<file path="src/rtl/fuec_dec_result_stage_if.sv">
// Handshake/bus bundle between the FUEC decoder side, the result stage and
// the downstream consumer. The master drives words in and accepts results;
// the slave is the result stage itself.
interface fuec_dec_result_stage_if #(
    parameter int DATA_W = 32,
    parameter int ADDR_W = 10,
    parameter int NF_W   = 6
);
    logic              in_valid;
    logic              in_ready;
    logic [ADDR_W-1:0] in_addr;
    logic [DATA_W-1:0] in_data;
    logic [DATA_W-1:0] in_pos_error;
    logic              out_valid;
    logic              out_ready;
    logic [ADDR_W-1:0] out_addr;
    logic [DATA_W-1:0] out_data;
    logic              out_err;
    logic [NF_W-1:0]   out_nflips;

    modport master (
        output in_valid, in_addr, in_data, in_pos_error, out_ready,
        input  in_ready, out_valid, out_addr, out_data, out_err, out_nflips
    );

    modport slave (
        input  in_valid, in_addr, in_data, in_pos_error, out_ready,
        output in_ready, out_valid, out_addr, out_data, out_err, out_nflips
    );
endinterface

</file>
<file path="src/rtl/fuec_dec_result_stage.sv">
// Registered result stage behind the 48/32 FUEC decoder: tags each corrected
// word with its address, counts its flipped bits, queues it in a 2-entry skid
// buffer and keeps saturating error statistics.
// Optional: define FUEC_ERR_LOG_EN to add a latest-error log (log_valid,
// log_addr, log_pos).
module fuec_dec_result_stage #(
    parameter int DATA_W = 32,
    parameter int ADDR_W = 10,
    parameter int CNT_W  = 16,
    parameter int NF_W   = 6
) (
    input  logic                 clk,
    input  logic                 rst,
    fuec_dec_result_stage_if.slave bus,
    input  logic                 clr_stats,
    output logic [CNT_W-1:0]     err_word_cnt,
    output logic [CNT_W-1:0]     err_bit_cnt,
    output logic                 stats_sat
`ifdef FUEC_ERR_LOG_EN
    ,
    output logic                 log_valid,
    output logic [ADDR_W-1:0]    log_addr,
    output logic [DATA_W-1:0]    log_pos
`endif
);
    // Sum width wide enough for counter plus a full-word popcount.
    localparam int SW = ((CNT_W > NF_W) ? CNT_W : NF_W) + 1;
    localparam logic [CNT_W-1:0] CNT_MAX = '1;

    logic [1:0]             cnt_q, cnt_d;
    logic                   head_q, tail_q;
    logic                   in_ready_q;
    logic [1:0][ADDR_W-1:0] addr_q;
    logic [1:0][DATA_W-1:0] data_q;
    logic [1:0]             err_q;
    logic [1:0][NF_W-1:0]   nf_q;
    logic [CNT_W-1:0]       word_cnt_q, word_cnt_d;
    logic [CNT_W-1:0]       bit_cnt_q, bit_cnt_d;
    logic                   sat_q;
    logic [NF_W-1:0]        popcnt;
    logic                   in_err;
    logic [SW-1:0]          bit_sum;
    logic                   push, pop;

    assign push = bus.in_valid & in_ready_q;
    assign pop  = bus.out_valid & bus.out_ready;
    assign in_err = |bus.in_pos_error;

    assign bus.in_ready   = in_ready_q;
    assign bus.out_valid  = (cnt_q != 2'd0);
    assign bus.out_addr   = addr_q[head_q];
    assign bus.out_data   = data_q[head_q];
    assign bus.out_err    = err_q[head_q];
    assign bus.out_nflips = nf_q[head_q];

    assign err_word_cnt = word_cnt_q;
    assign err_bit_cnt  = bit_cnt_q;
    assign stats_sat    = sat_q;

    // Popcount of the input correction mask, occupancy and saturating stats next-state.
    always_comb begin
        popcnt = '0;
        for (int i = 0; i < DATA_W; i++) popcnt = popcnt + NF_W'(bus.in_pos_error[i]);
        cnt_d = cnt_q;
        if (push && !pop)      cnt_d = cnt_q + 2'd1;
        else if (!push && pop) cnt_d = cnt_q - 2'd1;
        bit_sum    = SW'(bit_cnt_q) + SW'(popcnt);
        word_cnt_d = word_cnt_q;
        bit_cnt_d  = bit_cnt_q;
        if (push) begin
            if (in_err && word_cnt_q != CNT_MAX) word_cnt_d = word_cnt_q + 1'b1;
            bit_cnt_d = (bit_sum > SW'(CNT_MAX)) ? CNT_MAX : bit_sum[CNT_W-1:0];
        end
    end

    // Occupancy, ring pointers and registered in_ready (from next occupancy).
    always_ff @(posedge clk or posedge rst) begin
        if (rst) begin
            cnt_q      <= '0;
            head_q     <= 1'b0;
            tail_q     <= 1'b0;
            in_ready_q <= 1'b0;
        end else begin
            cnt_q      <= cnt_d;
            in_ready_q <= (cnt_d < 2'd2);
            if (push) tail_q <= ~tail_q;
            if (pop)  head_q <= ~head_q;
        end
    end

    // Entry storage written at the tail on accept; flags computed on the input side.
    always_ff @(posedge clk or posedge rst) begin
        if (rst) begin
            addr_q <= '0;
            data_q <= '0;
            err_q  <= '0;
            nf_q   <= '0;
        end else if (push) begin
            addr_q[tail_q] <= bus.in_addr;
            data_q[tail_q] <= bus.in_data;
            err_q[tail_q]  <= in_err;
            nf_q[tail_q]   <= popcnt;
        end
    end

    // Saturating statistics; a clear in the same cycle beats any accept.
    always_ff @(posedge clk or posedge rst) begin
        if (rst) begin
            word_cnt_q <= '0;
            bit_cnt_q  <= '0;
            sat_q      <= 1'b0;
        end else if (clr_stats) begin
            word_cnt_q <= '0;
            bit_cnt_q  <= '0;
            sat_q      <= 1'b0;
        end else begin
            word_cnt_q <= word_cnt_d;
            bit_cnt_q  <= bit_cnt_d;
            sat_q      <= sat_q | (word_cnt_d == CNT_MAX) | (bit_cnt_d == CNT_MAX);
        end
    end

`ifdef FUEC_ERR_LOG_EN
    logic              log_valid_q;
    logic [ADDR_W-1:0] log_addr_q;
    logic [DATA_W-1:0] log_pos_q;

    assign log_valid = log_valid_q;
    assign log_addr  = log_addr_q;
    assign log_pos   = log_pos_q;

    // Latest-error capture for scrubbing software; clear beats capture.
    always_ff @(posedge clk or posedge rst) begin
        if (rst) begin
            log_valid_q <= 1'b0;
            log_addr_q  <= '0;
            log_pos_q   <= '0;
        end else if (clr_stats) begin
            log_valid_q <= 1'b0;
            log_addr_q  <= '0;
            log_pos_q   <= '0;
        end else if (push && in_err) begin
            log_valid_q <= 1'b1;
            log_addr_q  <= bus.in_addr;
            log_pos_q   <= bus.in_pos_error;
        end
    end
`endif
endmodule

</file>
<file path="src/flat_wrapper.sv">
// flat-port wrapper written by rule: the top's interface ports become plain ports
module fuec_dec_result_stage_flat 
#(
    parameter int DATA_W = 32,
    parameter int ADDR_W = 10,
    parameter int CNT_W  = 16,
    parameter int NF_W   = 6
)
  (clk, rst, clr_stats, err_word_cnt, err_bit_cnt, stats_sat, bus_in_valid, bus_in_addr, bus_in_data, bus_in_pos_error, bus_out_ready, bus_in_ready, bus_out_valid, bus_out_addr, bus_out_data, bus_out_err, bus_out_nflips);
  fuec_dec_result_stage_if #(.DATA_W(DATA_W), .ADDR_W(ADDR_W), .NF_W(NF_W)) bus_i ();
  input  logic clk;
  input  logic rst;
  input  logic clr_stats;
  output logic [CNT_W-1:0] err_word_cnt;
  output logic [CNT_W-1:0] err_bit_cnt;
  output logic stats_sat;
  input wire logic [$bits(bus_i.in_valid)-1:0] bus_in_valid;
  input wire logic [$bits(bus_i.in_addr)-1:0] bus_in_addr;
  input wire logic [$bits(bus_i.in_data)-1:0] bus_in_data;
  input wire logic [$bits(bus_i.in_pos_error)-1:0] bus_in_pos_error;
  input wire logic [$bits(bus_i.out_ready)-1:0] bus_out_ready;
  output wire logic [$bits(bus_i.in_ready)-1:0] bus_in_ready;
  output wire logic [$bits(bus_i.out_valid)-1:0] bus_out_valid;
  output wire logic [$bits(bus_i.out_addr)-1:0] bus_out_addr;
  output wire logic [$bits(bus_i.out_data)-1:0] bus_out_data;
  output wire logic [$bits(bus_i.out_err)-1:0] bus_out_err;
  output wire logic [$bits(bus_i.out_nflips)-1:0] bus_out_nflips;
  assign bus_i.in_valid = bus_in_valid;
  assign bus_i.in_addr = bus_in_addr;
  assign bus_i.in_data = bus_in_data;
  assign bus_i.in_pos_error = bus_in_pos_error;
  assign bus_i.out_ready = bus_out_ready;
  assign bus_in_ready = bus_i.in_ready;
  assign bus_out_valid = bus_i.out_valid;
  assign bus_out_addr = bus_i.out_addr;
  assign bus_out_data = bus_i.out_data;
  assign bus_out_err = bus_i.out_err;
  assign bus_out_nflips = bus_i.out_nflips;
  fuec_dec_result_stage #(.DATA_W(DATA_W), .ADDR_W(ADDR_W), .CNT_W(CNT_W), .NF_W(NF_W)) u_core (.clk(clk), .rst(rst), .bus(bus_i), .clr_stats(clr_stats), .err_word_cnt(err_word_cnt), .err_bit_cnt(err_bit_cnt), .stats_sat(stats_sat));
endmodule
</file>
<file path="config.mk">
export PLATFORM = ihp-sg13g2
export DESIGN_NAME = fuec_dec_result_stage_flat
export DESIGN_NICKNAME = d
export VERILOG_FILES = /design/src/rtl/fuec_dec_result_stage_if.sv /design/src/rtl/fuec_dec_result_stage.sv /design/src/flat_wrapper.sv
export SDC_FILE = /design/constraint.sdc
export NUM_CORES = 1
export LEC_CHECK = 0
export ABC_AREA = 1
export BUFFER_PORTS_ARGS = -buffer_cell sg13g2_buf_2
export CORE_AREA = 18 18 193 196
export CTS_BUF_LIST = sg13g2_buf_2
export CTS_CLUSTER_SIZE = 6
export DETAILED_ROUTE_END_ITERATION = 10
export DIE_AREA = 0 0 211 214
export PLACE_DENSITY_LB_ADDON = 0.12
export SETUP_SLACK_MARGIN = 0.02
export SLEW_MARGIN = 10
export SYNTH_ARGS = -nofsm -noshare
export SYNTH_HDL_FRONTEND = slang
export SYNTH_SLANG_ARGS = --single-unit
</file>
<file path="constraint.sdc">
create_clock -name clk -period 5.1 [get_ports clk]
set_clock_uncertainty 0.2 [all_clocks]
set_input_delay 0.255 -clock clk [delete_from_list [all_inputs] [get_ports clk]]
set_output_delay 0.255 -clock clk [all_outputs]
set_load 0.05 [all_outputs]
</file>
==> impl_metrics.toml, run 1 <==
[run_status]
outcome = "complete, but fails checks"
violations = "fanout limit"

[yosys]
ys.flop_type = "dfrbpq_1"
syn_area_sq_um = 13600
yosysWarnings = 1
synth_cell_types = 26
ys_seq_area_share_pct = 49.1
netlist_instances = 899
syn_avg_cell_area_sq_um = 15.1
synth_nets = 978
synth_seq_cells = 136

[critical_path]
crit_path_frequent_cell = "nand2_1"
worst_path_largest_cell_delay_ns = 0.18
crit_family = "simple AND/OR/NAND/NOR gates"
cp.required_ns = 5.21
ff2ff_setup_slack_ns = 2.60
r2r_cells = 18
end_kind = "flip-flop"
path_buf_inv = 4
start_kind = "primary input"
crit_type = "primary input to flip-flop"
r2r_start = "u_core.bus.in_ready"
reg2reg_to = "u_core.stats_sat"
cpMaxStageDelayCell = "nor2b_2"
cp.arrival_ns = 3.85
cp_max_fo = 7

[cts]
cts_root_buffer = "buf_2"
cts_buffer_depth = 3
htree_levels = 5
clock_latency_ns = 0.43
cts-buffers-inserted = 49
clk_pin_slew_ns = 0.06
cts_setup_buffers = 0
clock_sinks = 136
cts_tree = "built"

[place]
port_buffers = 162
pre_cts_slack_ns = 0.937
placed_cell_area_sq_um = 15200
placed_cells = 1087
place_hpwl_microns = 21200
routabilityCongestion = 0.560

[die]
nWellTaps = 0
chipWidth_microns = 211
io_pins = 163
die_y_microns = 214
start_util_pct = 44.6
die_area_sq_um = 45200
fp-row-count = 46
core-area_sq_um = 30400

[global_route]
overflow = 0
grt_max_degree = 17
grt_pass1_vias = 6899
gr-usage-metal2_pct = 19.1
antenna_found_initial = 0
grt_usage_pct = 8.13
gr-usage-metal3_pct = 14.0
top_usage_layer = "Metal2"
metal4_usage_pct = 0
grt_first_pass_wirelength_microns = 43100

[sta]
post-route-min-period_ns = 3.74
fmax_mhz = 267
setup_viol = 0
setup_ws_ns = 1.36
drv_fanout = 1
max-slew-margin-rel_pct = 86.7
hold_slack_ns = 0.0395
fin_setup_tns_ns = 0
drv_slew = 0
rsz0062_at_grt = "no"
worst_pin_slew_ns = 0.332
fin_crit_sh_pct = 73.3
hold_violations = 0

[detailed_routing]
avgRoutedWirePerCell_microns = 23.0
detail-route-antenna-nets = 0
drc = 0
dr_wl_metal3_microns = 13000
via_per_inst = 5.51
dr.pass1.iters = 4
dr_wl_metal4_microns = 411
drt_iter0_markers = 290
routed_wl_microns = 27400
via_count = 6562
wl_metal2_microns = 14000

[layout]
final_area_sq_um = 16500
area_delta_synth_final_pct = 21.4
antenna_cells = 0
final_nets = 1264
final_cells = 1191
fillers = 1797
drive_gt1_share_pct = 21.2

[pwr]
power_leakage_nw = 945
p_per_area_nw_per_um2 = 285
ir_drop_mv = 4.89

[worst_hold_path]
hold_class = "primary input to flip-flop"
min_to = "u_core.err_q[1]"
whs_path_depth = 5
hold_start = "bus_in_pos_error[29]"

[job]
maxCapViolCount = 0
-- registers in the layout, indices dropped and copies added, names as in the netlist, 2 cells and up --
register	flops
u_core.data_q	64
u_core.nf_q	12
u_core.err_word_cnt	16
u_core.cnt_q	2
u_core.err_q	2
u_core.err_bit_cnt	16
u_core.addr_q	20
-- layout by cell type, fill, tap and decap left out, types with 2 or more instances in the layout --
cell type	synthesis	layout
inv_2	5	5
xnor2_1	37	37
nand4_1	5	5
nor2b_1	11	11
nor2b_2	2	2
dlygate4sd3_1	0	47
nand2_1	82	82
nand3b_1	2	2
a21oi_2	7	7
buf_1	34	61
a21oi_1	126	126
nor2_1	150	150
nor2_2	10	10
xor2_1	12	12
nor3_1	10	10
nor4_1	9	9
inv_1	108	116
and2_1	11	11
nand2_2	16	16
nand3_1	47	47
dfrbpq_1	136	136
o21ai_1	11	11
nand2b_1	16	16
buf_2	0	211
mux2_1	49	49
-- final cells by class --
cell class                 count  area, sq um  area share (%)
inverter                     113          624            3.79
multi-input combinational    615         6000            36.5
clock inverter                 8         43.5           0.265
sequential                   136         6660            40.5
clock buffer                  49          445            2.70
timing repair buffer         270         2680            16.3
-- cell families (layout without fill, tap and decap cells) --
kind of cell	count (synthesis)	after routing	share of synthesized area [%]
AO/OA/AOI/OAI	144	144	9.92
multiplexers	49	49	6.56
XOR/XNOR	49	49	5.25
AND/OR/NAND/NOR	373	373	22.5
flip-flops	136	136	49.1
buffers and inverters	148	440	6.60
-- power by group --
group	switching, mW	total (mW)	internal, mW
Sequential	0.140	2.12	1.98
Clock	0.267	0.461	0.193
Combinational	1.32	2.11	0.786
-- worst max path at each step --
stage	start	to	slack (ns)	cells past startpoint
after floorplan	bus_in_pos_error[20]	u_core.stats_sat	1.50	35
after global placement	bus_in_pos_error[1]	u_core.stats_sat	1.04	43
after detailed placement	bus_in_pos_error[1]	u_core.stats_sat	0.94	41
after CTS	bus_in_pos_error[1]	u_core.stats_sat	1.40	41
after global routing	bus_in_pos_error[0]	u_core.stats_sat	0.89	41
final	bus_in_pos_error[1]	u_core.stats_sat	1.36	39
-- tightest hold or removal path, stage by stage --
cell     delay (ns)
buf_2          0.06
nor4_1         0.04
nand4_1        0.04
nor2_1         0.11
a21oi_1        0.09
-- metal layers --
metal | vias to the layer above | share of wire [%]
Metal1 | 3552 | -
Metal3 | 73 | 47
Metal2 | 2937 | 51
Metal5 | - | 0
Metal4 | 0 | 1.5
-- cells in the mapped netlist, types with 7 or more instances --
cell	count	share of area [%]
nor2_2	10	0.80
nor3_1	10	0.67
and2_1	11	0.74
buf_1	34	1.8
dfrbpq_1	136	49
nor2b_1	11	0.74
nor2_1	150	8.0
o21ai_1	11	0.74
nand3_1	47	3.1
xor2_1	12	1.3
nand2b_1	16	1.1
mux2_1	49	6.6
nor4_1	9	0.72
inv_1	108	4.3
nand2_1	82	4.4
a21oi_1	126	8.4
nand2_2	16	1.3
a21oi_2	7	0.75
xnor2_1	37	4.0
-- metrics by stage --
step	power, mW	utilization [%]
finish	4.69	54.2
global route	4.98	54.2
CTS	4.73	54.1
detailed placement	4.24	50.0
global placement	4.23	50.0
floorplan	3.71	-
-- what timing repair did --
action,CTS,global route
endpoints found under the hold margin,107,3
hold buffers,46,1
resized for setup,0,0
No activity file was read; power rests on OpenSTA's default activity.
==> inputs of run 2 (changes only) <==
Clock period 5.1 ns to 3.1 ns, I/O delays scaled along.
==> run 2 against run 1 <==
  * The run ends with fanout limit, setup timing unresolved
  * Power rose by 78%
  * Clock-buffer cell count unchanged
  * Clock power is 64% higher
  * Critical path type unchanged
  * Largest power group is now combinational logic
==> impl_metrics.toml, run 2 (same netlist as run 1, synthesis figures left out) <==
[run_status]
outcome = "complete, but fails checks"
violations = "fanout limit, setup timing"

[die]
io_pins = 163
core-area_sq_um = 30400
chipWidth_microns = 211
die_y_microns = 214
nWellTaps = 0
fp-row-count = 46
die_area_sq_um = 45200
start_util_pct = 44.6

[sta]
fmax_mhz = 284
drv_fanout = 1
post-route-min-period_ns = 3.52
drv_slew = 0
setup_viol = 17
rsz0062_at_grt = "yes"
setup_ws_ns = -0.416
worst_pin_slew_ns = 0.397
hold_violations = 0
max-slew-margin-rel_pct = 84.2
fin_crit_sh_pct = 113

[critical_path]
end_kind = "flip-flop"
cp.required_ns = 3.22
start_kind = "primary input"
worst_path_largest_cell_delay_ns = 0.17
r2r_cells = 18
crit_path_frequent_cell = "nand3_1"
reg2reg_to = "u_core.stats_sat"
r2r_start = "u_core.bus.in_ready"
ff2ff_setup_slack_ns = 0.61
cpMaxStageDelayCell = "xnor2_1"
cp_max_fo = 7
cp.arrival_ns = 3.64
crit_type = "primary input to flip-flop"

[worst_hold_path]
min_to = "u_core.err_q[0]"
hold_class = "primary input to flip-flop"
whs_path_depth = 6
hold_start = "bus_in_pos_error[26]"

[pwr]
ir_drop_mv = 6.59
power_leakage_nw = 855
p_per_area_nw_per_um2 = 459

[layout]
top_register = "u_core.data_q"
seq_area_sq_um = 6660
final_common_cell = "buf_1"
drive_gt1_share_pct = 23.1
post-route-util_pct = 59.9
fillers = 1707
multiInputGateArea_sq_um = 6200
area_delta_synth_final_pct = 34.3
largest_register_ff_count = 64
top_regs = "u_core.data_q (64), u_core.addr_q (20)"
final_nets = 1449
antenna_cells = 0
layout_common_cells = "buf_1, buf_2, nor2_1"

[cts]
htree_levels = 5
clk_pin_slew_ns = 0.06
cts_tree = "built"
cts_root_buffer = "buf_2"
cts-buffers-inserted = 49
clock_latency_ns = 0.44
clock_sinks = 136
cts_buffer_depth = 3

[detailed_routing]
drc = 0
dr.pass1.iters = 4
routed_wl_microns = 29000
via_per_inst = 5.20
detail-route-antenna-nets = 0
via_count = 7159
avgRoutedWirePerCell_microns = 21.1
drt_iter0_markers = 286

[global_route]
overflow = 0
grt_max_degree = 17
grt_usage_pct = 8.49
antenna_found_initial = 0
grt_pass1_vias = 7432
grt_first_pass_wirelength_microns = 45600

[job]
maxCapViolCount = 0

[place]
port_buffers = 162
place_hpwl_microns = 21900
pre_cts_slack_ns = -0.816
routabilityCongestion = 0.579
[run 2: cell types whose count changed in the layout (fill, tap and decap cells not counted), sizes merged]
cell         change
buf            +177
dlygate4sd3      +8
[run 2: worst max-delay path by stage]
stage | start | to | slack, ns | cells after the start
CTS | bus_in_pos_error[0] | u_core.stats_sat | -0.27 | 40
floorplan | bus_in_pos_error[20] | u_core.stats_sat | -0.37 | 36
finish | bus_in_pos_error[1] | u_core.stats_sat | -0.42 | 41
global placement | bus_in_pos_error[1] | u_core.stats_sat | -0.72 | 43
global route | bus_in_pos_error[1] | u_core.stats_sat | -0.70 | 45
detailed placement | bus_in_pos_error[1] | u_core.stats_sat | -0.82 | 44
[run 2: power by group]
| part | internal [mW] | total, mW | switching (mW) |
|---|---|---|---|
| logic | 1.70 | 4.11 | 2.41 |
| registers | 3.26 | 3.49 | 0.229 |
| clock network | 0.318 | 0.758 | 0.439 |
[run 2: critical path: cells and delay by family]
| family | cells | cell delay [ns] |
|---|---|---|
| simple gates | 28 | 2.15 |
| compound gates | 5 | 0.56 |
| buf+inv | 6 | 0.47 |
| xor+xnor | 2 | 0.30 |
[run 2: through the flow]
stage	setup TNS (ns)	instances	hold slack, ns	total power [mW]	cell area, sq um
after floorplan	-2.05	899	0.0669	6.11	13600
after global routing	-7.91	1376	0.00591	8.88	18200
after detailed placement	-10.08	1219	0.0834	7.28	16200
final	-3.63	1376	0.0333	8.36	18200
after global placement	-8.50	1219	0.0792	7.23	16200
after CTS	-1.25	1358	-0.354	8.15	17900
[run 2: timing repair]
item                                    in CTS  in global routing
hold endpoints to repair                   113                  3
hold buffers                                53                  2
gates resized for setup                     20                 35
pin swaps                                   13                 38
gates cloned                                 0                  0
endpoints found under the setup margin      15                 17
setup buffers                               30                 19
[run 2: layout make-up]
type / instances / area share (%)
Clock inverter: 8 / 0.239
Sequential cell: 136 / 36.6
Clock buffer: 49 / 2.44
Inverter: 113 / 3.49
Timing Repair Buffer: 455 / 23.2
Multi-Input combinational cell: 615 / 34.0
[run 2: layer usage]
layer / up-vias / wire length [microns] / track usage (%)
Metal1: 3938 / - / -
Metal2: 3151 / 15400 / 21.1
Metal3: 70 / 13200 / 13.7
Metal4: 0 / 401 / 0.0199
Metal5: - / 0 / 0
==> inputs of run 3 (changes only) <==
Settings changed: CORE_AREA 18 18 193 196 to 18 18 184 219, DIE_AREA 0 0 211 214 to 0 0 202 237.
==> run 3 against run 2 <==
  * The run still ends with fanout limit, setup timing unresolved
  * Clock power is 0.8% higher
  * Core utilization is 5.0 points lower
  * Critical path depth is 3 higher
  * Worst setup slack better by 0.069 ns
  * Sequential power hardly changed
  * Sequential share of layout area is 0.65 points higher
  * First-iteration DRC count is 9.4% lower
  * Non-clock buffer count is 31 lower
  * Critical path type unchanged
==> impl_metrics.toml, run 3 (same netlist as run 1, synthesis figures left out) <==
[pwr]
finalPower_mw = 8.19
p_sw_share_pct = 36.7
ir_drop_mv = 7.41
intPower_mw = 5.19
power_leakage_nw = 1010
power.share.clock_pct = 9.3
pwr-share-comb_pct = 48.2
p_sw_mw = 3.01
seqPwrFrac_pct = 42.5
p_per_area_nw_per_um2 = 458

[cts]
cts_root_buffer = "buf_2"
clock_latency_ns = 0.43
clk_pin_slew_ns = 0.06
htree_levels = 5
clock_sinks = 136
cts-buffers-inserted = 49
cts_buffer_depth = 3
cts_tree = "built"

[critical_path]
cp_max_fo = 4
crit_path_frequent_cell = "nand3_1"
crit_type = "primary input to flip-flop"
ff2ff_setup_slack_ns = 0.58
cp.required_ns = 3.21
critical_path.startpoint = "bus_in_pos_error[0]"
r2r_cells = 18
cp.arrival_ns = 3.56
start_kind = "primary input"
r2r_start = "u_core.bus.in_ready"
end_kind = "flip-flop"
worst_path_largest_cell_delay_ns = 0.18
cpMaxStageDelayCell = "nand3_1"
reg2reg_to = "u_core.stats_sat"
critPathCapture = "u_core.stats_sat"

[job]
maxCapViolCount = 0

[layout]
drive_gt1_share_pct = 22.2
area_delta_synth_final_pct = 31.9
final_cells = 1345
layout_common_cells = "buf_2, buf_1, nor2_1"
antenna_cells = 0
top_regs = "u_core.data_q (64), u_core.addr_q (20)"
top_register = "u_core.data_q"
largest_register_ff_count = 64
final_common_cell = "buf_2"
final_nets = 1418

[place]
place_hpwl_microns = 22000
routabilityCongestion = 0.580
port_buffers = 162
placed_cells = 1214

[detailed_routing]
drt_iter0_markers = 259
drc = 0
routed_wl_microns = 28300
detail-route-antenna-nets = 0
via_count = 6944
via_per_inst = 5.16
dr.pass1.iters = 4
avgRoutedWirePerCell_microns = 21.0

[sta]
rsz0062_at_grt = "yes"
worst_pin_slew_ns = 0.273
post-route-min-period_ns = 3.45
drv_fanout = 1
hold_violations = 0
drv_slew = 0
fmax_mhz = 290
fin_crit_sh_pct = 111
max-slew-margin-rel_pct = 89.1
setup_viol = 11
setup_ws_ns = -0.347

[die]
fp-row-count = 52
core-area_sq_um = 32600
io_pins = 163
nWellTaps = 0
die_y_microns = 237
start_util_pct = 41.6
die_area_sq_um = 47900
chipWidth_microns = 202

[worst_hold_path]
whs_path_depth = 4
hold_class = "primary input to flip-flop"

[global_route]
grt_max_degree = 17
antenna_found_initial = 0
overflow = 0
grt_first_pass_wirelength_microns = 45400
grt_pass1_vias = 7402
grt_usage_pct = 8.00

[run_status]
outcome = "complete, but fails checks"
violations = "fanout limit, setup timing"
## run 3: how the worst min path moves through the flow
stage	slack, ns	startpoint	end
5_1_grt	0.01	bus_in_data[24]	u_core.data_q[24]
2_1_floorplan	0.07	bus_in_addr[0]	u_core.addr_q[0]
4_1_cts	0.02	clr_stats	u_core.err_word_cnt[15]
3_5_place_dp	0.08	u_core.tail_q	u_core.tail_q
6_report	0.09	bus_in_data[2]	u_core.data_q[2]
3_3_place_gp	0.08	u_core.tail_q	u_core.tail_q
## run 3: what timing repair did
action	in CTS	in global routing
endpoints found under the setup margin	10	18
hold buffers	51	1
endpoints found under the hold margin	130	1
pin swaps	25	25
setup buffers	10	12
resized for setup	17	21
## run 3: worst max-delay path, delay by kind of cell
family	cells	cell delay, ns
AOI/OAI and AO/OA	4	0.34
and+or+nand+nor	32	2.38
buffers and inverters	8	0.65
## run 3: metal layers
metal   GRT usage, %  wire length [microns]
Metal2          19.4                  15000
Metal3          13.3                  13100
Metal4             0                    140
Metal5             0                      0
## run 3: stage by stage
step                setup slack, ns  area, sq um  util [%]  setup TNS, ns  hold WS [ns]
finish                       -0.347        17900      54.9          -2.15        0.0859
global route                 -0.632        17900      54.9          -6.17        0.0119
CTS                          -0.194        17700      54.3         -0.821        0.0222
detailed placement           -0.727        16200      49.7          -8.15        0.0826
global placement             -0.642        16200      49.7          -6.76        0.0792
floorplan                    -0.374        13600         -          -2.05        0.0669
## run 3: cell type report
class	instances	area, sq um
fillers	1894	14700
flip-flops and latches	136	6660
multi-input cells	615	6150
repair buffers	424	3950
inverters	113	630
clock buffers	49	445
clock inverters	8	43.5
## run 3: power groups by stage
stage / Sequential (mW) / Clock [mW] / Combinational [mW]
6_report: 3.48 / 0.764 / 3.95
5_1_grt: 3.54 / 0.868 / 4.34
4_1_cts: 3.49 / 0.783 / 3.90
3_5_place_dp: 3.53 / 0 / 3.76
3_3_place_gp: 3.52 / 0 / 3.72
2_1_floorplan: 3.53 / 0 / 2.57
